Note: the PDK is modified. The flow below ran on ASAP7 with modified .lib files, in which the cells' delays, pin capacitances and power were randomly rescaled. The results are therefore not those of the original ASAP7. The other PDK files (.lef, .gds, wire RC) are unchanged.

**config.mk**
```make
export PLATFORM = asap7
export DESIGN_NAME = dmem_bist
export DESIGN_NICKNAME = d
export VERILOG_FILES = /design/src/rtl/dmem_bist.sv
export SDC_FILE = /design/constraint.sdc
export NUM_CORES = 1
export LEC_CHECK = 0
export BC_NLDM_LIB_FILES = /design/modified/asap7sc7p5t_AO_RVT_FF_nldm_211120.lib /design/modified/asap7sc7p5t_INVBUF_RVT_FF_nldm_220122.lib /design/modified/asap7sc7p5t_OA_RVT_FF_nldm_211120.lib /design/modified/asap7sc7p5t_SIMPLE_RVT_FF_nldm_211120.lib /design/modified/asap7sc7p5t_SEQ_RVT_FF_nldm_220123.lib
export BUFFER_PORTS_ARGS = -buffer_cell BUFx3_ASAP7_75t_R
export CORE_MARGIN = 2
export CORE_UTILIZATION = 55
export CORNER = BC
export CTS_CLUSTER_SIZE = 25
export DETAILED_ROUTE_END_ITERATION = 16
export GPL_TIMING_DRIVEN = 1
export PLACE_DENSITY = 0.86
export SKIP_CTS_REPAIR_TIMING = 1
export SLEW_MARGIN = 20
export SYNTH_ARGS = -nofsm -noshare
export SYNTH_HDL_FRONTEND = slang
export SYNTH_SLANG_ARGS = --single-unit
```
**constraint.sdc**
```tcl
# times in ps, capacitances in fF
create_clock -name clk -period 545 [get_ports clk]
set_input_delay 54.5 -clock clk [delete_from_list [all_inputs] [get_ports clk]]
set_output_delay 54.5 -clock clk [all_outputs]
set_load 1 [all_outputs]
```
**src/rtl/dmem_bist.sv**
```systemverilog
// Purpose: BIST initiator for the data memory; pattern and inverse-pattern write/read-compare.
// Latency: busy for exactly 4*NUM_WORDS cycles after start is accepted; done/pass registered at the end.
// Backpressure: none; memory reads are zero-latency and start is ignored while a test runs.
module dmem_bist #(
  parameter logic [31:0] ADDR_BASE = 32'h0000_0000,
  parameter int unsigned NUM_WORDS = 64,
  parameter logic [31:0] ADDR_STEP = 32'd4
) (
  input  logic        clk,
  input  logic        rst_n,
  input  logic        start,
  input  logic [31:0] seed,
  output logic        mem_we,
  output logic [31:0] mem_a,
  output logic [31:0] mem_wd,
  input  logic [31:0] mem_rd,
  output logic        busy,
  output logic        done,
  output logic        pass,
  output logic [15:0] err_count,
  output logic [31:0] first_fail_addr,
  output logic [31:0] first_fail_data
);

  typedef enum logic [2:0] {
    IDLE = 3'd0,
    WR0  = 3'd1,
    RD0  = 3'd2,
    WR1  = 3'd3,
    RD1  = 3'd4,
    DONE = 3'd5
  } state_t;

  localparam logic [15:0] LAST_IDX = 16'(NUM_WORDS - 1);

  state_t      state;
  state_t      state_nxt;
  logic [15:0] idx;
  logic [31:0] seed_q;
  logic        last;
  logic        accept;
  logic        in_test;
  logic        rd_phase;
  logic        mismatch;
  logic [31:0] pat;
  logic [31:0] expect_val;

  assign last     = (idx == LAST_IDX);
  assign accept   = ((state == IDLE) || (state == DONE)) && start;
  assign in_test  = (state == WR0) || (state == RD0) || (state == WR1) || (state == RD1);
  assign rd_phase = (state == RD0) || (state == RD1);
  assign pat      = seed_q + 32'(idx);

  // Phase sequencing: each test phase walks the whole window once, then hands over.
  always_comb begin
    state_nxt = state;
    unique case (state)
      IDLE:    if (start) state_nxt = WR0;
      WR0:     if (last)  state_nxt = RD0;
      RD0:     if (last)  state_nxt = WR1;
      WR1:     if (last)  state_nxt = RD1;
      RD1:     if (last)  state_nxt = DONE;
      DONE:    if (start) state_nxt = WR0;
      default: state_nxt = IDLE;
    endcase
  end

  // State register; async reset makes mem_we drop immediately since it decodes from state.
  always_ff @(posedge clk or negedge rst_n) begin
    if (!rst_n) state <= IDLE;
    else        state <= state_nxt;
  end

  // Memory port decode: pure function of state and idx, so no write can straddle a reset.
  always_comb begin
    mem_we     = 1'b0;
    mem_wd     = 32'd0;
    mem_a      = ADDR_BASE;
    expect_val = pat;
    if (in_test) mem_a = ADDR_BASE + 32'(idx) * ADDR_STEP;
    unique case (state)
      WR0: begin
        mem_we = 1'b1;
        mem_wd = pat;
      end
      WR1: begin
        mem_we = 1'b1;
        mem_wd = ~pat;
      end
      RD1:     expect_val = ~pat;
      default: ;
    endcase
  end

  assign mismatch = rd_phase && (mem_rd != expect_val);
  assign busy     = in_test;
  assign pass     = done && (err_count == 16'd0);

  // Word index and captured seed; idx wraps to 0 at the end of every phase.
  always_ff @(posedge clk or negedge rst_n) begin
    if (!rst_n) begin
      idx    <= 16'd0;
      seed_q <= 32'd0;
    end else if (accept) begin
      idx    <= 16'd0;
      seed_q <= seed;
    end else if (in_test) begin
      idx <= last ? 16'd0 : idx + 16'd1;
    end
  end

  // Result tracking: saturating error count, first failing location, completion flag.
  always_ff @(posedge clk or negedge rst_n) begin
    if (!rst_n) begin
      done            <= 1'b0;
      err_count       <= 16'd0;
      first_fail_addr <= 32'd0;
      first_fail_data <= 32'd0;
    end else if (accept) begin
      done            <= 1'b0;
      err_count       <= 16'd0;
      first_fail_addr <= 32'd0;
      first_fail_data <= 32'd0;
    end else begin
      if (mismatch) begin
        if (err_count != 16'hFFFF) err_count <= err_count + 16'd1;
        if (err_count == 16'd0) begin
          first_fail_addr <= mem_a;
          first_fail_data <= mem_rd;
        end
      end
      if ((state == RD1) && last) done <= 1'b1;
    end
  end

endmodule

```
**asap7_excerpts/config.mk**
```make
# Some lines of asap7/config.mk
# The design's config.mk overrides what is set with ?=.
export DONT_USE_CELLS          = *x1p*_ASAP7* *xp*_ASAP7*
export DONT_USE_CELLS          += SDF* ICG*
export IO_PLACER_H             ?= M4
export IO_PLACER_V             ?= M5
export MIN_ROUTING_LAYER       ?= M2
export MIN_CLK_ROUTING_LAYER   ?= M4
export MAX_ROUTING_LAYER       ?= M7
```
**asap7_excerpts/tech.lef**
```lef
# Some lines of asap7/lef/asap7_tech_1x_201209.lef
LAYER M1
  TYPE ROUTING ;
  DIRECTION VERTICAL ;
  PITCH 0.036 ;
  WIDTH 0.018 ;
END M1
LAYER M2
  TYPE ROUTING ;
  DIRECTION HORIZONTAL ;
  WIDTH 0.018 ;
  PITCH 0.045 0.036 ;
END M2
LAYER M3
  TYPE ROUTING ;
  DIRECTION VERTICAL ;
  PITCH 0.036 ;
  WIDTH 0.018 ;
END M3
LAYER M4
  TYPE ROUTING ;
  DIRECTION HORIZONTAL ;
  PITCH 0.048 ;
  WIDTH 0.024 ;
END M4
LAYER M5
  TYPE ROUTING ;
  DIRECTION VERTICAL ;
  PITCH 0.048 ;
  WIDTH 0.024 ;
END M5
LAYER M6
  TYPE ROUTING ;
  DIRECTION HORIZONTAL ;
  PITCH 0.064 ;
  WIDTH 0.032 ;
END M6
LAYER M7
  TYPE ROUTING ;
  DIRECTION VERTICAL ;
  PITCH 0.064 ;
  WIDTH 0.032 ;
  TYPE ROUTING ;
  DIRECTION VERTICAL ;
END M7
# Some lines of asap7/lef/asap7sc7p5t_28_R_1x_220121a.lef
SITE asap7sc7p5t
  CLASS CORE ;
  SIZE 0.054 BY 0.270 ;
END asap7sc7p5t
```
**asap7_excerpts/setRC.tcl**
```tcl
# Some lines of asap7/setRC.tcl
# Resistance in kohm and capacitance in fF, per um of wire. Final timing uses extracted values instead.
set_layer_rc -layer M2 -resistance 4.62311E-02 -capacitance 1.84542E-01
set_layer_rc -layer M3 -resistance 3.63251E-02 -capacitance 1.53955E-01
set_layer_rc -layer M4 -resistance 2.03083E-02 -capacitance 1.89434E-01
set_layer_rc -layer M5 -resistance 1.93005E-02 -capacitance 1.71593E-01
set_layer_rc -layer M6 -resistance 1.18619E-02 -capacitance 1.76146E-01
set_layer_rc -layer M7 -resistance 1.25311E-02 -capacitance 1.47030E-01
set_wire_rc -signal -resistance 3.23151E-02 -capacitance 1.73323E-01
set_wire_rc -clock -resistance 5.13971E-02 -capacitance 1.44549E-01
```
**asap7_excerpts/modified/cells.lib**
```liberty
/* modified .lib (not the original values) */
/* An excerpt, not the whole library; the values are the modified ones that the flow read. It holds,
   for a selection of cell families, the type with the most total area after synthesis of run 1.
   Some cells of the worst setup path after layout of run 1 are included. Delay tables are given for
   some arcs of that path, cut to the rows and columns near its slews and loads. Where several
   tables fit an arc's edges, the slowest sets its delay; tables that set no delay on this path are
   left out. Further tables are examples, with their first few index points only. Units and nominal
   conditions, the same in each file, are given once. Other cells, attributes and tables are
   omitted. */
/* /design/modified/asap7sc7p5t_AO_RVT_FF_nldm_211120.lib (modified) */
library (asap7sc7p5t_AO_RVT_FF_nldm_211120) {
  delay_model : table_lookup;
  capacitive_load_unit (1,ff);
  leakage_power_unit : "1pW";
  time_unit : "1ps";
  voltage_unit : "1V";
  input_threshold_pct_fall : 50;
  input_threshold_pct_rise : 50;
  nom_voltage : 0.77;
  output_threshold_pct_fall : 50;
  output_threshold_pct_rise : 50;
  slew_lower_threshold_pct_fall : 10;
  slew_lower_threshold_pct_rise : 10;
  slew_upper_threshold_pct_fall : 90;
  slew_upper_threshold_pct_rise : 90;
  lu_table_template (delay_template_7x7_x1) {
    variable_1 : input_net_transition;
    variable_2 : total_output_net_capacitance;
  }
  cell (AO21x1_ASAP7_75t_R) {
    area : 0.08748;
    leakage_power () {
      value : 87.7562;
    }
    pin (Y) {
      direction : output;
      function : "(A1 * A2) + (B)";
      max_capacitance : 46.08;
    }
    pin (A1) {
      direction : input;
      capacitance : 0.76261;
    }
    pin (A2) {
      direction : input;
      capacitance : 0.780033;
    }
    pin (B) {
      direction : input;
      capacitance : 0.780389;
    }
  }
  cell (AOI211x1_ASAP7_75t_R) {
    area : 0.17496;
    pin (Y) {
      direction : output;
      function : "(!A1 * !B * !C) + (!A2 * !B * !C)";
      max_capacitance : 46.08;
      timing () {
        related_pin : "A2";
        timing_sense : negative_unate;
        timing_type : combinational;
        cell_rise (delay_template_7x7_x1) {
          index_1 ("40, 80");
          index_2 ("0.72, 1.44, 2.88");
          values ( \
            "9.59991, 12.1018, 16.6144", \
            "11.2524, 14.3125, 19.494" \
          );
        }
      }
    }
    pin (A1) {
      direction : input;
      capacitance : 1.1264;
    }
    pin (A2) {
      direction : input;
      capacitance : 1.22631;
    }
    pin (B) {
      direction : input;
      capacitance : 1.19934;
    }
    pin (C) {
      direction : input;
      capacitance : 1.30341;
    }
  }
}
/* /design/modified/asap7sc7p5t_INVBUF_RVT_FF_nldm_220122.lib (modified) */
library (asap7sc7p5t_INVBUF_RVT_FF_nldm_211120) {
  lu_table_template (delay_template_7x7_x1) {
    variable_1 : input_net_transition;
    variable_2 : total_output_net_capacitance;
  }
  cell (BUFx2_ASAP7_75t_R) {
    area : 0.0729;
    leakage_power () {
      value : 90.4577;
    }
    pin (Y) {
      direction : output;
      function : "A";
      max_capacitance : 92.16;
    }
    pin (A) {
      direction : input;
      capacitance : 0.721303;
    }
  }
  cell (BUFx6f_ASAP7_75t_R) {
    area : 0.1458;
    pin (Y) {
      direction : output;
      function : "A";
      max_capacitance : 184.32;
      timing () {
        related_pin : "A";
        timing_sense : positive_unate;
        timing_type : combinational;
        cell_fall (delay_template_7x7_x1) {
          index_1 ("20, 40, 80");
          index_2 ("11.52, 23.04, 46.08");
          values ( \
            "23.0825, 28.4653, 38.7532", \
            "28.2229, 33.7218, 44.0457", \
            "35.5015, 41.1928, 51.5546" \
          );
        }
      }
    }
    pin (A) {
      direction : input;
      capacitance : 1.66645;
    }
  }
  cell (INVx1_ASAP7_75t_R) {
    area : 0.04374;
    leakage_power () {
      value : 51.5336;
    }
    pin (Y) {
      direction : output;
      function : "!A";
      max_capacitance : 46.08;
      timing () {
        related_pin : "A";
        timing_sense : negative_unate;
        timing_type : combinational;
        cell_rise (delay_template_7x7_x1) {
          index_1 ("5, 10");
          index_2 ("0.72, 1.44, 2.88");
          values ( \
            "3.65512, 5.04493, 7.76641", \
            "4.69528, 6.22841, 8.93762" \
          );
        }
      }
    }
    pin (A) {
      direction : input;
      capacitance : 0.656367;
    }
  }
}
/* /design/modified/asap7sc7p5t_OA_RVT_FF_nldm_211120.lib (modified) */
library (asap7sc7p5t_OA_RVT_FF_nldm_211120) {
  lu_table_template (delay_template_7x7_x1) {
    variable_1 : input_net_transition;
    variable_2 : total_output_net_capacitance;
  }
  cell (OA21x2_ASAP7_75t_R) {
    area : 0.10206;
    leakage_power () {
      value : 146.807;
    }
    pin (Y) {
      direction : output;
      function : "(A1 * B) + (A2 * B)";
      max_capacitance : 92.16;
      timing () {
        related_pin : "A1";
        timing_sense : positive_unate;
        timing_type : combinational;
        cell_rise (delay_template_7x7_x1) {
          index_1 ("5, 10");
          index_2 ("1.44, 2.88, 5.76");
          values ( \
            "14.6755, 17.05, 21.1172", \
            "16.0468, 18.4218, 22.4859" \
          );
        }
      }
    }
    pin (A1) {
      direction : input;
      capacitance : 0.674009;
    }
    pin (A2) {
      direction : input;
      capacitance : 0.706854;
    }
    pin (B) {
      direction : input;
      capacitance : 0.69359;
    }
  }
}
/* /design/modified/asap7sc7p5t_SIMPLE_RVT_FF_nldm_211120.lib (modified) */
library (asap7sc7p5t_SIMPLE_RVT_FF_nldm_250407) {
  lu_table_template (delay_template_7x7) {
    variable_1 : input_net_transition;
    variable_2 : total_output_net_capacitance;
  }
  power_lut_template (power_template_7x7) {
    variable_1 : input_transition_time;
    variable_2 : total_output_net_capacitance;
  }
  cell (AND2x2_ASAP7_75t_R) {
    area : 0.08748;
    cell_leakage_power : 116.979;
    leakage_power () {
      value : 116.979;
    }
    pin (Y) {
      direction : output;
      function : "(A * B)";
      max_capacitance : 92.16;
      timing () {
        related_pin : "A";
        timing_sense : positive_unate;
        timing_type : combinational;
        cell_rise (delay_template_7x7) {
          index_1 ("5, 10, 20");
          index_2 ("1.44, 2.88, 5.76");
          values ( \
            "10.2619, 12.019, 15.0501", \
            "10.9468, 12.7023, 15.7294", \
            "12.1692, 13.934, 16.97" \
          );
        }
      }
      internal_power () {
        related_pin : "B";
        rise_power (power_template_7x7) {
          index_1 ("5, 10, 20");
          index_2 ("1.44, 2.88, 5.76");
          values ( \
            "1.03945, 1.07416, 1.10757", \
            "1.02374, 1.05408, 1.09087", \
            "1.00396, 1.02272, 1.06213" \
          );
        }
      }
    }
    pin (A) {
      direction : input;
      capacitance : 0.661667;
    }
    pin (B) {
      direction : input;
      capacitance : 0.675103;
    }
  }
  cell (FAx1_ASAP7_75t_R) {
    area : 0.20412;
    pin (CON) {
      direction : output;
      function : "(!A * !B) + (!A * !CI) + (!B * !CI)";
      max_capacitance : 46.08;
      timing () {
        related_pin : "CI";
        timing_sense : negative_unate;
        timing_type : combinational;
        when : "(!A * B)";
        cell_rise (delay_template_7x7) {
          index_1 ("20, 40, 80");
          index_2 ("2.88, 5.76");
          values ( \
            "25.9646, 39.1976", \
            "31.5525, 44.7916", \
            "40.9373, 56.1355" \
          );
        }
      }
    }
    pin (SN) {
      direction : output;
      function : "(A * B * !CI) + (A * !B * CI) + (!A * B * CI) + (!A * !B * !CI)";
      max_capacitance : 46.08;
    }
    pin (A) {
      direction : input;
      capacitance : 2.16588;
    }
    pin (B) {
      direction : input;
      capacitance : 2.3765;
    }
    pin (CI) {
      direction : input;
      capacitance : 1.75037;
    }
  }
  cell (MAJx2_ASAP7_75t_R) {
    area : 0.13122;
    cell_leakage_power : 104.583;
    leakage_power () {
      value : 104.583;
    }
    pin (Y) {
      direction : output;
      function : "(A * B) + (A * C) + (B * C)";
      max_capacitance : 92.16;
    }
    pin (A) {
      direction : input;
      capacitance : 0.699694;
    }
    pin (B) {
      direction : input;
      capacitance : 1.32574;
    }
    pin (C) {
      direction : input;
      capacitance : 1.14168;
    }
  }
  cell (NAND2x1_ASAP7_75t_R) {
    area : 0.08748;
    cell_leakage_power : 90.5483;
    leakage_power () {
      value : 90.5483;
    }
    pin (Y) {
      direction : output;
      function : "(!A) + (!B)";
      max_capacitance : 46.08;
      timing () {
        related_pin : "A";
        timing_sense : negative_unate;
        timing_type : combinational;
        cell_rise (delay_template_7x7) {
          index_1 ("5, 10, 20");
          index_2 ("0.72, 1.44, 2.88");
          values ( \
            "7.75494, 9.7572, 13.6493", \
            "9.39398, 11.4082, 15.3268", \
            "12.2943, 14.6909, 18.764" \
          );
        }
      }
    }
    pin (A) {
      direction : input;
      capacitance : 1.08977;
    }
    pin (B) {
      direction : input;
      capacitance : 1.09136;
    }
  }
  cell (NOR2x1_ASAP7_75t_R) {
    area : 0.08748;
    cell_leakage_power : 45.8729;
    leakage_power () {
      value : 45.8729;
    }
    pin (Y) {
      direction : output;
      function : "(!A * !B)";
      max_capacitance : 46.08;
      timing () {
        related_pin : "A";
        timing_sense : negative_unate;
        timing_type : combinational;
        cell_fall (delay_template_7x7) {
          index_1 ("10, 20, 40");
          index_2 ("0.72, 1.44, 2.88");
          values ( \
            "9.74578, 11.8181, 15.8017", \
            "12.3838, 15.0107, 19.4165", \
            "15.9408, 19.3979, 25.1236" \
          );
        }
      }
    }
    pin (A) {
      direction : input;
      capacitance : 1.15481;
    }
    pin (B) {
      direction : input;
      capacitance : 1.17044;
    }
  }
  cell (OR2x2_ASAP7_75t_R) {
    area : 0.08748;
    cell_leakage_power : 95.0511;
    leakage_power () {
      value : 95.0511;
    }
    pin (Y) {
      direction : output;
      function : "(A) + (B)";
      max_capacitance : 92.16;
    }
    pin (A) {
      direction : input;
      capacitance : 0.809508;
    }
    pin (B) {
      direction : input;
      capacitance : 0.806579;
    }
  }
  cell (OR5x1_ASAP7_75t_R) {
    area : 0.11664;
    pin (Y) {
      direction : output;
      function : "(A) + (B) + (C) + (D) + (E)";
      max_capacitance : 46.08;
      timing () {
        related_pin : "D";
        timing_sense : positive_unate;
        timing_type : combinational;
        cell_fall (delay_template_7x7) {
          index_1 ("10, 20");
          index_2 ("0.72, 1.44");
          values ( \
            "39.297, 43.2042", \
            "41.3306, 45.2377" \
          );
        }
      }
    }
    pin (A) {
      direction : input;
      capacitance : 0.799949;
    }
    pin (B) {
      direction : input;
      capacitance : 0.736694;
    }
    pin (C) {
      direction : input;
      capacitance : 0.733868;
    }
    pin (D) {
      direction : input;
      capacitance : 0.734441;
    }
    pin (E) {
      direction : input;
      capacitance : 0.791925;
    }
  }
  cell (TIEHIx1_ASAP7_75t_R) {
    area : 0.04374;
    cell_leakage_power : 1.34916;
    leakage_power () {
      value : 1.34916;
    }
    pin (H) {
      direction : output;
      function : "1";
    }
  }
  cell (XNOR2x2_ASAP7_75t_R) {
    area : 0.16038;
    cell_leakage_power : 223.829;
    leakage_power () {
      value : 223.829;
    }
    pin (Y) {
      direction : output;
      function : "(A * B) + (!A * !B)";
      max_capacitance : 92.16;
      timing () {
        related_pin : "B";
        timing_sense : non_unate;
        timing_type : combinational;
        cell_rise (delay_template_7x7) {
          index_1 ("5, 10, 20");
          index_2 ("1.44, 2.88");
          values ( \
            "19.0636, 21.2003", \
            "20.4431, 22.5733", \
            "22.9194, 25.0482" \
          );
        }
      }
      internal_power () {
        related_pin : "B";
        rise_power (power_template_7x7) {
          index_1 ("5, 10, 20");
          index_2 ("1.44, 2.88, 5.76");
          values ( \
            "1.3197, 1.34052, 1.3582", \
            "1.30709, 1.32667, 1.34543", \
            "1.29945, 1.31942, 1.33835" \
          );
        }
      }
    }
    pin (A) {
      direction : input;
      capacitance : 1.24458;
    }
    pin (B) {
      direction : input;
      capacitance : 1.16649;
    }
  }
}
/* /design/modified/asap7sc7p5t_SEQ_RVT_FF_nldm_220123.lib (modified) */
library (asap7sc7p5t_SEQ_RVT_FF_nldm_220123) {
  lu_table_template (delay_template_7x7) {
    variable_1 : input_net_transition;
    variable_2 : total_output_net_capacitance;
  }
  power_lut_template (passive_power_template_7x1) {
    variable_1 : input_transition_time;
  }
  cell (DFFASRHQNx1_ASAP7_75t_R) {
    area : 0.37908;
    leakage_power () {
      value : 160.164;
    }
    pin (QN) {
      direction : output;
      function : "IQN";
      max_capacitance : 46.08;
      timing () {
        related_pin : "CLK";
        timing_sense : non_unate;
        timing_type : rising_edge;
        cell_rise (delay_template_7x7) {
          index_1 ("5, 10, 20");
          index_2 ("1.44, 2.88, 5.76");
          values ( \
            "49.3805, 56.4926, 68.2997", \
            "51.2412, 58.3567, 70.1615", \
            "54.5452, 61.6601, 73.4685" \
          );
        }
      }
    }
    pin (CLK) {
      direction : input;
      capacitance : 0.548436;
      internal_power () {
        when : "(!D * !RESETN * !SETN * !QN)";
        rise_power (passive_power_template_7x1) {
          index_1 ("5, 10");
          values ( \
            "0.652275, 0.642837" \
          );
        }
      }
    }
    pin (D) {
      direction : input;
      capacitance : 0.679538;
    }
    pin (RESETN) {
      direction : input;
      capacitance : 0.875171;
    }
    pin (SETN) {
      direction : input;
      capacitance : 1.26926;
    }
    ff (IQN,IQNN) {
      clear : "!SETN";
      clocked_on : "CLK";
      next_state : "!D";
      preset : "!RESETN";
    }
  }
}
```
(results with the modified .lib)
### Cells and area after synthesis of run 1, for the excerpt's cell types

Instances and area
* DFFASRHQNx1: number 116, area of all instances 43.973 µm²
* XNOR2x2: number 97, area of all instances 15.557 µm²
* AND2x2: number 93, area of all instances 8.136 µm²
* AO21x1: number 91, area of all instances 7.961 µm²
* BUFx2: number 92, area of all instances 6.707 µm²
* NOR2x1: number 59, area of all instances 5.161 µm²
* AOI211x1: number 26, area of all instances 4.549 µm²
* INVx1: number 90, area of all instances 3.937 µm²
* NAND2x1: number 44, area of all instances 3.849 µm²
* OR2x2: number 36, area of all instances 3.149 µm²
* OA21x2: number 25, area of all instances 2.552 µm²
* OR5x1: number 19, area of all instances 2.216 µm²
* BUFx6f: number 9, area of all instances 1.312 µm²
* MAJx2: number 7, area of all instances 0.919 µm²
* FAx1: number 1, area of all instances 0.204 µm²
* TIEHIx1: number 1, area of all instances 0.044 µm²
* other types (31): number 386, area of all instances 45.927 µm²
* all cells: number 1192, area of all instances 156.152 µm²

### Cell delays on the worst setup path of the routed design of run 1

Extracted parasitics: loads include the wires, and delays are computed at the effective capacitance, not at the whole load.

* path type: flip-flop to flip-flop
* launch clock arrival: 76.4 ps

Arc by arc
* DFFASRHQNx1: pins CLK -> QN, transitions rise -> rise, wire delay to the input 0.0 ps, slew at the input 13.9 ps, load capacitance 2.04 fF, cell delay 55.5 ps
* NOR2x1: pins A -> Y, transitions rise -> fall, wire delay to the input 0.1 ps, slew at the input 27.3 ps, load capacitance 1.95 fF, cell delay 18.3 ps
* FAx1: pins CI -> CON, transitions fall -> rise, wire delay to the input 0.1 ps, slew at the input 20.8 ps, load capacitance 3.68 fF, cell delay 29.8 ps
* XNOR2x1: pins B -> Y, transitions rise -> rise, wire delay to the input 0.2 ps, slew at the input 50.2 ps, load capacitance 1.22 fF, cell delay 20.2 ps
* XNOR2x2: pins B -> Y, transitions rise -> rise, wire delay to the input 0.1 ps, slew at the input 18.2 ps, load capacitance 2.87 fF, cell delay 24.4 ps
* XNOR2x2: pins B -> Y, transitions rise -> fall, wire delay to the input 0.4 ps, slew at the input 13.5 ps, load capacitance 1.96 fF, cell delay 25.7 ps
* OR4x1: pins C -> Y, transitions fall -> fall, wire delay to the input 0.1 ps, slew at the input 9.4 ps, load capacitance 3.46 fF, cell delay 42.8 ps
* AO211x2: pins A1 -> Y, transitions fall -> fall, wire delay to the input 0.4 ps, slew at the input 30.0 ps, load capacitance 0.84 fF, cell delay 13.9 ps
* OR5x1: pins E -> Y, transitions fall -> fall, wire delay to the input 0.1 ps, slew at the input 4.5 ps, load capacitance 0.86 fF, cell delay 39.4 ps
* OR5x1: pins D -> Y, transitions fall -> fall, wire delay to the input 0.1 ps, slew at the input 14.7 ps, load capacitance 1.06 fF, cell delay 42.0 ps
* OR5x1: pins C -> Y, transitions fall -> fall, wire delay to the input 0.1 ps, slew at the input 16.1 ps, load capacitance 0.78 fF, cell delay 39.4 ps
* OR5x2: pins B -> Y, transitions fall -> fall, wire delay to the input 0.0 ps, slew at the input 14.1 ps, load capacitance 12.07 fF, cell delay 66.7 ps
* BUFx6f: pins A -> Y, transitions fall -> fall, wire delay to the input 4.6 ps, slew at the input 56.1 ps, load capacitance 24.85 fF, cell delay 32.3 ps
* AOI211x1: pins A2 -> Y, transitions fall -> rise, wire delay to the input 10.9 ps, slew at the input 45.9 ps, load capacitance 1.20 fF, cell delay 11.5 ps
* AO21x1: pins B -> Y, transitions rise -> rise, wire delay to the input 0.1 ps, slew at the input 20.8 ps, load capacitance 0.83 fF, cell delay 10.2 ps

* data arrival time: 566.0 ps
* data required time: 604.8 ps
* slack: 38.8 ps

(results with the modified .lib)
==> flow_metrics.tcl, run 1 <==
set metrics [dict create \
    critical_path_cell_count 14 \
    power_density_mw_per_mm2 22080 \
    yosysUniqueCellTypes 47 \
    hold_class "primary input to async pin" \
    slew_headroom_pct 32.39 \
    grt_pass1_vias 10820 \
    cts_made_buffers 17 \
    layout-drive-gt1-share_pct 47.29 \
    max_stage_delay_ps 67 \
    finalPower_mw 4.186 \
    synth-seq-cells 116 \
    synthArstFlopShare_pct 100.0 \
    floorplan.rows 61 \
    rr_worst_depth 14 \
    critical_path_required_ps 605 \
    crit_end "first_fail_addr[12]" \
    grt_use_total_pct 10.30 \
    fill_cells 1335 \
    nNetsFinal 1622 \
    first_pass_iters 6 \
    final-max-slew-violation-count 0 \
    path_class "register to register" \
    worstSetupStartpointType "register" \
    cts_root_buffer "BUFx4" \
    ys_seq_area_share_pct 28.16 \
    antenna_left 0 \
    cts_tree "built" \
    dieArea_sq_um 434.7 \
    grt_max_degree 64 \
    fp.dieW_microns 20.85 \
    clk-insertion-delay-late_ps 78 \
    peakVddDrop_uv 8470 \
    syn_to_final_growth_pct 21.41 \
    setup-tns-final_ps 0 \
    yosys_warnings 1 \
    rr_startpoint "seed_q[0]" \
    cp_top_family "simple AND/OR/NAND/NOR gates" \
    syn_avg_cell_area_sq_um 0.1310 \
    dp_hpwl_microns 3065 \
    end_kind "register" \
    finalSetupViolCount 0 \
    syn_inst 1192 \
    clkTransAtPathRegs_ps 14 \
    tightest_slew_ps 216.4 \
    hold_viol_final 1 \
    diodes 0 \
    mostFrequentLayoutCells "BUFx3, DFFASRHQNx1, TIEHIx1" \
    clkSinkCount 116 \
    status "finished with violations" \
    die_height_microns 20.85 \
    drc_errors 0 \
    wl_per_cell_microns 2.310 \
    grt_pass1_wl_microns 5800 \
    final_common_cell "BUFx3" \
    fin_area_sq_um 189.6 \
    routabilityCongestion 0.6401 \
    path_buf_inv 1 \
    cpMostUsedCell "OR5x1" \
    grt.overflow.total 0 \
    io_pins 215 \
    initial_core_util_pct 56.45 \
    route.vias.total 12460 \
    cp_cell_sequence "NOR2x1 -> FAx1 -> XNOR2x1 -> XNOR2x2 -> XNOR2x2 -> OR4x1 -> AO211x2 -> OR5x1 -> OR5x1 -> OR5x1 -> OR5x2 -> BUFx6f -> AOI211x1 -> AO21x1" \
    min_period_ps 506.2 \
    rsz0062_at_grt "no" \
    crit_path_max_fanout 19 \
    ff2ff_setup_slack_ps 39 \
    clock.fmax_ghz 1.975 \
    startpoint "seed_q[0]" \
    fin_skew_ps 6.373 \
    finalCritPeriodShare_pct 92.89 \
    vias_per_cell 7.377 \
    p_leak_nw 136.4 \
    whs_ps -0.3143 \
    placed_cell_area_sq_um 176.2 \
    drt_wl_total_microns 3901 \
    coreArea_sq_um 276.6 \
    clockBufferDepth 2 \
    drv_cap 0 \
    first_iter_violations 417 \
    syn_area_sq_um 156.2 \
    portBuffers 182 \
    htree_levels 4 \
    violations "hold timing" \
    cp_slowest_cell "OR5x2" \
    rr_endpoint "first_fail_addr[12]" \
    synth_flop_cell "DFFASRHQNx1" \
    cp.arrival_ps 566 \
]
==> kinds of logic after synthesis <==
| group | Yosys count | share of synthesized area (%) |
|---|---|---|
| buffers and inverters | 210 | 8.739 |
| AOI/OAI and AO/OA | 267 | 20.55 |
| adders and majority gates | 8 | 0.7190 |
| xor gates and xnor gates | 149 | 15.32 |
| and+or+nand+nor | 440 | 26.45 |
| other | 2 | 0.05602 |
| DFF | 116 | 28.16 |
==> registers in the layout, indices dropped and copies added, names as in the netlist <==
register	count
first_fail_addr	16
seed_q	32
done	1
state	3
idx	16
err_count	16
first_fail_data	32
==> per-stage QoR <==
stage | worst slack (ps) | cells | utilization (%)
3_3_place_gp | 49.45 | 1564 | 63.69
6_report | 38.77 | 1689 | 68.54
4_1_cts | 42.16 | 1596 | 66.09
2_1_floorplan | 64.42 | 1338 | -
3_5_place_dp | 46.73 | 1564 | 63.69
5_1_grt | 26.57 | 1689 | 68.54
==> worst min path at each step <==
| stage | cells past startpoint | end | startpoint | slack [ps] |
|---|---|---|---|---|
| floorplan | 0 | done | rst_n | 34 |
| global placement | 2 | first_fail_addr[17] | first_fail_addr[17] | 51 |
| detailed placement | 2 | first_fail_addr[9] | first_fail_addr[9] | 51 |
| CTS | 2 | seed_q[9] | seed[9] | -20 |
| global route | 4 | seed_q[29] | seed[29] | 2 |
| finish | 1 | seed_q[19] | rst_n | -0.3 |
==> power breakdown <==
group | leakage (nW) | total, mW | internal, mW | switching, mW
Clock | 6.28 | 0.644 | 0.468 | 0.176
Sequential | 10.5 | 0.901 | 0.768 | 0.133
Combinational | 120 | 2.64 | 1.63 | 1.01
==> final cells by class <==
| cell class | instances | area (sq um) | area share [%] |
|---|---|---|---|
| multi-input combinational | 864 | 98.46 | 51.93 |
| sequential | 116 | 43.97 | 23.19 |
| timing repair buffer | 317 | 26.55 | 14.00 |
| tie | 148 | 6.474 | 3.415 |
| clock buffer | 22 | 5.030 | 2.653 |
| inverter | 90 | 3.937 | 2.076 |
| tap | 122 | 3.558 | 1.876 |
| clock inverter | 10 | 1.604 | 0.8460 |
==> synth_stat cells, drive strengths merged, types with 6 or more instances <==
cell	count	area, sq um
AND3	80	7.071
OR4	30	3.076
AND4	21	2.143
XNOR2	99	15.91
BUF	120	9.710
NOR2	59	5.161
OR2	36	3.149
NOR3	8	1.283
AO21	121	11.02
AND5	8	0.9331
INV	90	3.937
AOI22	6	0.8748
OR5	20	2.347
NAND3	6	0.9623
XOR2	50	8.019
MAJ	7	0.9185
AND2	93	8.136
AO221	6	0.8748
OA21	25	2.552
OR3	33	2.901
DFFASRHQN	116	43.97
OAI21	12	1.400
AOI21	19	2.216
OA211	17	1.983
NAND2	46	4.141
AOI211	26	4.549
AO211	13	3.033
==> layer usage <==
metal / share of wire [%] / wire length [microns] / GRT usage [%]
M5: 4.5 / 177 / 3.776
M2: 33 / 1302 / 22.13
M7: 0 / 0 / 0
M4: 12 / 457 / 3.508
M3: 50 / 1962 / 20.94
M6: 0.026 / 1 / 0
No activity file was read; power rests on OpenSTA's default activity.
==> run 2: changes to the inputs <==
- CORE_UTILIZATION: 55 -> 53
- REMOVE_ABC_BUFFERS: unset -> 1
- SKIP_CTS_REPAIR_TIMING: 1 -> unset
- clock period: 545 -> 420 ps (I/O delays scaled with it)
(results with the modified .lib)
==> run 2 against run 1 <==
Effect of this change: clock skew decreased by 0.25 ps; utilization is 5.8 points higher; fmax increased by 6.6%; sequential share of layout area decreased by 2.5 points; highest routed layer is now M5; combinational power increased by 67%; critical path depth stayed put; first-iteration DRC count shrank 31%; the run ends with setup timing unresolved.
==> flow_metrics.tcl, run 2 (synthesized netlist as in run 1, its figures left out) <==
set metrics [dict create \
    fin_skew_ps 6.125 \
    clock.fmax_ghz 2.106 \
    combPwrFrac_pct 69.2 \
    violations "setup timing" \
    io_pins 215 \
    coreArea_sq_um 285.7 \
    placed_cell_area_sq_um 190.1 \
    dr_wl_m3_microns 2348 \
    drc_errors 0 \
    layout-drive-gt1-share_pct 55.07 \
    internal_power_mw 4.488 \
    first_iter_violations 286 \
    route.vias.total 13900 \
    floorplan.rows 62 \
    mostFrequentLayoutCells "BUFx3, BUFx2, DFFASRHQNx1, TIEHIx1, XNOR2x2" \
    die_height_microns 21.16 \
    diodes 0 \
    grt_use_total_pct 12.03 \
    clockBufferDepth 2 \
    drv_cap 0 \
    finalPower_mw 6.365 \
    finalSetupViolCount 76 \
    slew_headroom_pct 30.82 \
    min_period_ps 474.9 \
    grt_pass1_wl_microns 6984 \
    cts_tree "built" \
    path_class "register to register" \
    clkTransAtPathRegs_ps 15 \
    cp.arrival_ps 533 \
    switching_share_pct 29.48 \
    tightest_slew_ps 221.4 \
    grt.overflow.total 0 \
    fin_area_sq_um 212.3 \
    cts_made_buffers 17 \
    grt_pass1_vias 12990 \
    dieArea_sq_um 447.9 \
    fp.dieW_microns 21.16 \
    seqPwrFrac_pct 17.5 \
    wl_per_cell_microns 2.351 \
    end_kind "register" \
    routabilityCongestion 0.5915 \
    p_clk_share_pct 13.3 \
    portBuffers 182 \
    finalCritPeriodShare_pct 113.1 \
    wl_m2_microns 1463 \
    power_density_mw_per_mm2 29990 \
    worstSetupStartpointType "register" \
    top_regs "first_fail_data: 32 flops, seed_q: 32 flops" \
    first_pass_iters 4 \
    dp_hpwl_microns 3282 \
    final-max-slew-violation-count 0 \
    hold_viol_final 0 \
    vias_per_cell 7.162 \
    clkSinkCount 116 \
    nNetsFinal 1872 \
    htree_levels 4 \
    syn_to_final_growth_pct 35.93 \
    setup-tns-final_ps -3301 \
    finish.utilization_pct 74.31 \
    final_common_cell "BUFx3" \
    grt_max_degree 64 \
    p_leak_nw 163.8 \
    clk-insertion-delay-late_ps 79 \
    initial_core_util_pct 54.67 \
    power.switching_mw 1.877 \
    peakVddDrop_uv 15020 \
    drt_wl_total_microns 4560 \
    setup_slack_ps -54.87 \
    m4WireLength_microns 547 \
    status "finished with violations" \
    antenna_left 0 \
    hold_class "primary input to async pin" \
    rsz0062_at_grt "yes" \
    cts_root_buffer "BUFx4" \
    critical_path_required_ps 479 \
    crit_path_max_fanout 6 \
]
run 2: worst max-delay path, stage by stage (launching register included):
cell	delay, ps
DFFASRHQNx1	56
NOR2x1	20
FAx1	24
XNOR2x2	29
XNOR2x2	21
XNOR2x2	26
OR4x1	40
AO221x1	18
OR5x1	32
OR5x1	36
OR4x1	32
OR5x2	52
NAND2x2	27
BUFx6f	26
AO21x1	11
run 2: layout make-up:
cell class / instances / area, sq um
Timing Repair Buffer: 567 / 49.43
Multi-Input combinational cell: 864 / 98.93
Inverter: 90 / 3.937
Tie cell: 148 / 6.474
Sequential cell: 116 / 43.97
Clock buffer: 24 / 5.293
Clock inverter: 7 / 0.6124
Fill cell: 1219 / 73.40
Tap cell: 124 / 3.616
run 2: repair_timing:
item	4_1_cts	5_1_grt
setup buffers	18	8
hold buffers	159	1
pin swaps	38	19
resized for setup	48	8
cloned	8	0
setup endpoints to repair	78	82
hold endpoints to repair	95	6
run 2: final timing paths:
path                                      from             endpoint  slack (ps)  cells after the start
min                                      rst_n  first_fail_addr[17]           4                      3
max reg2reg                          seed_q[0]  first_fail_data[29]         -55                     14
min in group clk                       seed[1]            seed_q[1]           6                      5
max                                  seed_q[0]  first_fail_data[29]         -55                     14
max in group asynchronous                rst_n            seed_q[9]         328                      4
min reg2reg                first_fail_addr[10]  first_fail_addr[10]          52                      2
run 2: power by group through the flow:
stage	logic, mW	clock network, mW	registers [mW]
6_report	4.40	0.848	1.11
5_1_grt	4.51	0.865	1.12
4_1_cts	4.33	0.847	1.11
3_5_place_dp	4.11	0	1.13
3_3_place_gp	4.07	0	1.12
2_1_floorplan	2.36	0	1.27
run 2: metal layers:
layer	share of wire, %	track usage, %
M7	0	0
M6	0	0
M5	4.4	3.585
M4	12	2.964
M3	51	25.92
M2	32	25.70
run 2: per-stage QoR:
stage                     cells  hold WS (ps)  worst slack [ps]
after floorplan            1218         21.38            -313.3
final                      1940         4.298            -54.87
after global placement     1719         51.15            -49.49
after detailed placement   1719         51.33            -57.22
after global routing       1940         1.902            -62.53
after CTS                  1935       0.07346            -52.03
==> run 3: changes to the inputs <==
- RECOVER_POWER: unset -> 25
(results with the modified .lib)
==> run 3 against run 2 <==
Effect of this change: the run still ends with setup timing unresolved; combinational power hardly changed; register-to-register slack is essentially flat; flip-flop and latch count is the same; via count is the same; global-route usage unchanged; total power hardly changed; setup slack about the same; sequential share of layout area barely moved; first-iteration DRC count increased by 2.1%; cell count did not move; routed wire length barely moved; critical path type unchanged; critical endpoint unchanged; largest power group unchanged.
==> flow_metrics.tcl, run 3 (synthesized netlist as in run 1, its figures left out) <==
set metrics [dict create \
    status "finished with violations" \
    violations "setup timing" \
    clock.fmax_ghz 2.106 \
    path_class "register to register" \
    coreArea_sq_um 285.7 \
    startpoint "seed_q[0]" \
    min_period_ps 474.9 \
    wl_m2_microns 1464 \
    initial_core_util_pct 54.67 \
    grt_pass1_vias 12990 \
    setup_slack_ps -54.88 \
    cp.arrival_ps 533 \
    whs_ps 5.504 \
    path_buf_inv 1 \
    cts_tree "built" \
    seqPwrFrac_pct 17.5 \
    cpMostUsedCell "XNOR2x2" \
    worstSetupStartpointType "register" \
    ff2ff_setup_slack_ps -55 \
    portBuffers 182 \
    finalPower_mw 6.365 \
    power.switching_mw 1.877 \
    cts_made_buffers 17 \
    fin_skew_ps 6.126 \
    end_kind "register" \
    finalCritPeriodShare_pct 113.1 \
    clockBufferDepth 2 \
    crit_path_max_fanout 6 \
    rr_worst_depth 14 \
    first_pass_iters 4 \
    antenna_left 0 \
    combPwrFrac_pct 69.2 \
    critical_path_cell_count 14 \
    p_clk_share_pct 13.3 \
    final-max-slew-violation-count 0 \
    htree_levels 4 \
    top_regs "first_fail_data: 32 flops, seed_q: 32 flops" \
    m4WireLength_microns 546 \
    switching_share_pct 29.49 \
    power_density_mw_per_mm2 30000 \
    clkSinkCount 116 \
    drc_errors 0 \
    grt_pass1_wl_microns 6984 \
    hold_viol_final 0 \
    dr.max_layer_used "M5" \
    io_pins 215 \
    clkTransAtPathRegs_ps 14 \
    post-place-ws_ps -57.22 \
    die_height_microns 21.16 \
    peakVddDrop_uv 15020 \
    p_leak_nw 163.6 \
    grt_max_degree 64 \
    final_common_cell "BUFx3" \
    grt.overflow.total 0 \
    max_stage_delay_ps 56 \
    mostFrequentLayoutCells "BUFx3, BUFx2, DFFASRHQNx1, TIEHIx1, XNOR2x2" \
    hold_class "primary input to register" \
    tightest_slew_ps 282.3 \
    placed_cells 1719 \
    dp_hpwl_microns 3282 \
    layout-drive-gt1-share_pct 55.07 \
    grt_use_total_pct 12.03 \
    clk-insertion-delay-late_ps 79 \
    dieArea_sq_um 447.9 \
    rsz0062_at_grt "yes" \
    fin_cells 1940 \
    wl_per_cell_microns 2.350 \
    slew_headroom_pct 11.77 \
    rr_endpoint "first_fail_data[29]" \
    first_iter_violations 292 \
    drv_cap 0 \
    floorplan.rows 62 \
    cp_slowest_cell "DFFASRHQNx1" \
    cts_root_buffer "BUFx4" \
    fp.dieW_microns 21.16 \
    vias_per_cell 7.162 \
    critical_path_required_ps 479 \
    nNetsFinal 1872 \
    route.vias.total 13900 \
    drt_wl_total_microns 4559 \
    routabilityCongestion 0.5915 \
    finalSetupViolCount 76 \
    dr_wl_m3_microns 2345 \
    cp_cell_sequence "NOR2x1 -> FAx1 -> XNOR2x2 -> XNOR2x2 -> XNOR2x2 -> OR4x1 -> AO221x1 -> OR5x1 -> OR5x1 -> OR4x1 -> OR5x2 -> NAND2x2 -> BUFx6f -> AO21x1" \
    internal_power_mw 4.488 \
    crit_end "first_fail_data[29]" \
    diodes 0 \
    syn_to_final_growth_pct 35.86 \
    rr_startpoint "seed_q[0]" \
    cp_top_family "simple AND/OR/NAND/NOR gates" \
]
[run 3: cell types whose count changed in the layout (fill, tap and decap cells not counted)]
cell | before | now
BUFx2 | 160 | 163
BUFx6f | 32 | 31
BUFx3 | 375 | 373
[run 3: worst reg2reg max path: cells and delay by family (launching register included)]
family	cells	stage delay (ps)
flops	1	56
compound gates	2	33
xor+xnor	3	76
fa+ha+maj	1	24
buf+inv	1	27
simple gates	7	240
[run 3: repair_timing]
item / CTS / global route
gates cloned: 8 / 0
endpoints found under the hold margin: 95 / 6
endpoints found under the setup margin: 78 / 82
gates resized for setup: 48 / 8
hold buffers: 159 / 1
pin swaps: 38 / 19
setup buffers: 18 / 8
[run 3: cell type report]
type	instances	area, sq um
multi-input combinational	864	98.93
timing repair buffer	567	49.32
inverter	90	3.937
clock inverter	7	0.6124
tap	124	3.616
clock buffer	24	5.293
fill	1221	73.50
sequential	116	43.97
tie	148	6.474
[run 3: metrics by stage]
step                      utilization [%]  TNS [ps]  instance area (sq um)
after detailed placement            66.54     -3145                  190.1
after global placement              66.54     -2751                  190.1
final                               74.27     -3302                  212.2
after global routing                74.27     -3919                  212.2
after floorplan                         -    -18277                  152.8
after CTS                           74.09     -3128                  211.6
[run 3: how the worst min path moves through the flow]
stage | cells past startpoint | startpoint | end | slack, ps
2_1_floorplan | 0 | rst_n | done | 21
3_3_place_gp | 2 | seed[4] | seed_q[4] | 51
3_5_place_dp | 2 | seed[6] | seed_q[6] | 51
4_1_cts | 2 | rst_n | first_fail_addr[17] | 0.07
5_1_grt | 5 | start | state[2] | 2
6_report | 5 | seed[1] | seed_q[1] | 6
[run 3: power by group through the flow]
stage	Combinational, mW	Sequential, mW	Clock [mW]
6_report	4.40	1.11	0.848
5_1_grt	4.51	1.12	0.865
4_1_cts	4.33	1.11	0.847
3_5_place_dp	4.11	1.13	0
3_3_place_gp	4.07	1.12	0
2_1_floorplan	2.36	1.27	0
[run 3: layer usage]
| metal | global-route usage [%] | up-vias |
|---|---|---|
| M4 | 2.964 | 187 |
| M1 | - | 5137 |
| M3 | 25.92 | 1175 |
| M2 | 25.70 | 7396 |
| M6 | 0 | 0 |
| M7 | 0 | - |
| M5 | 3.585 | 0 |
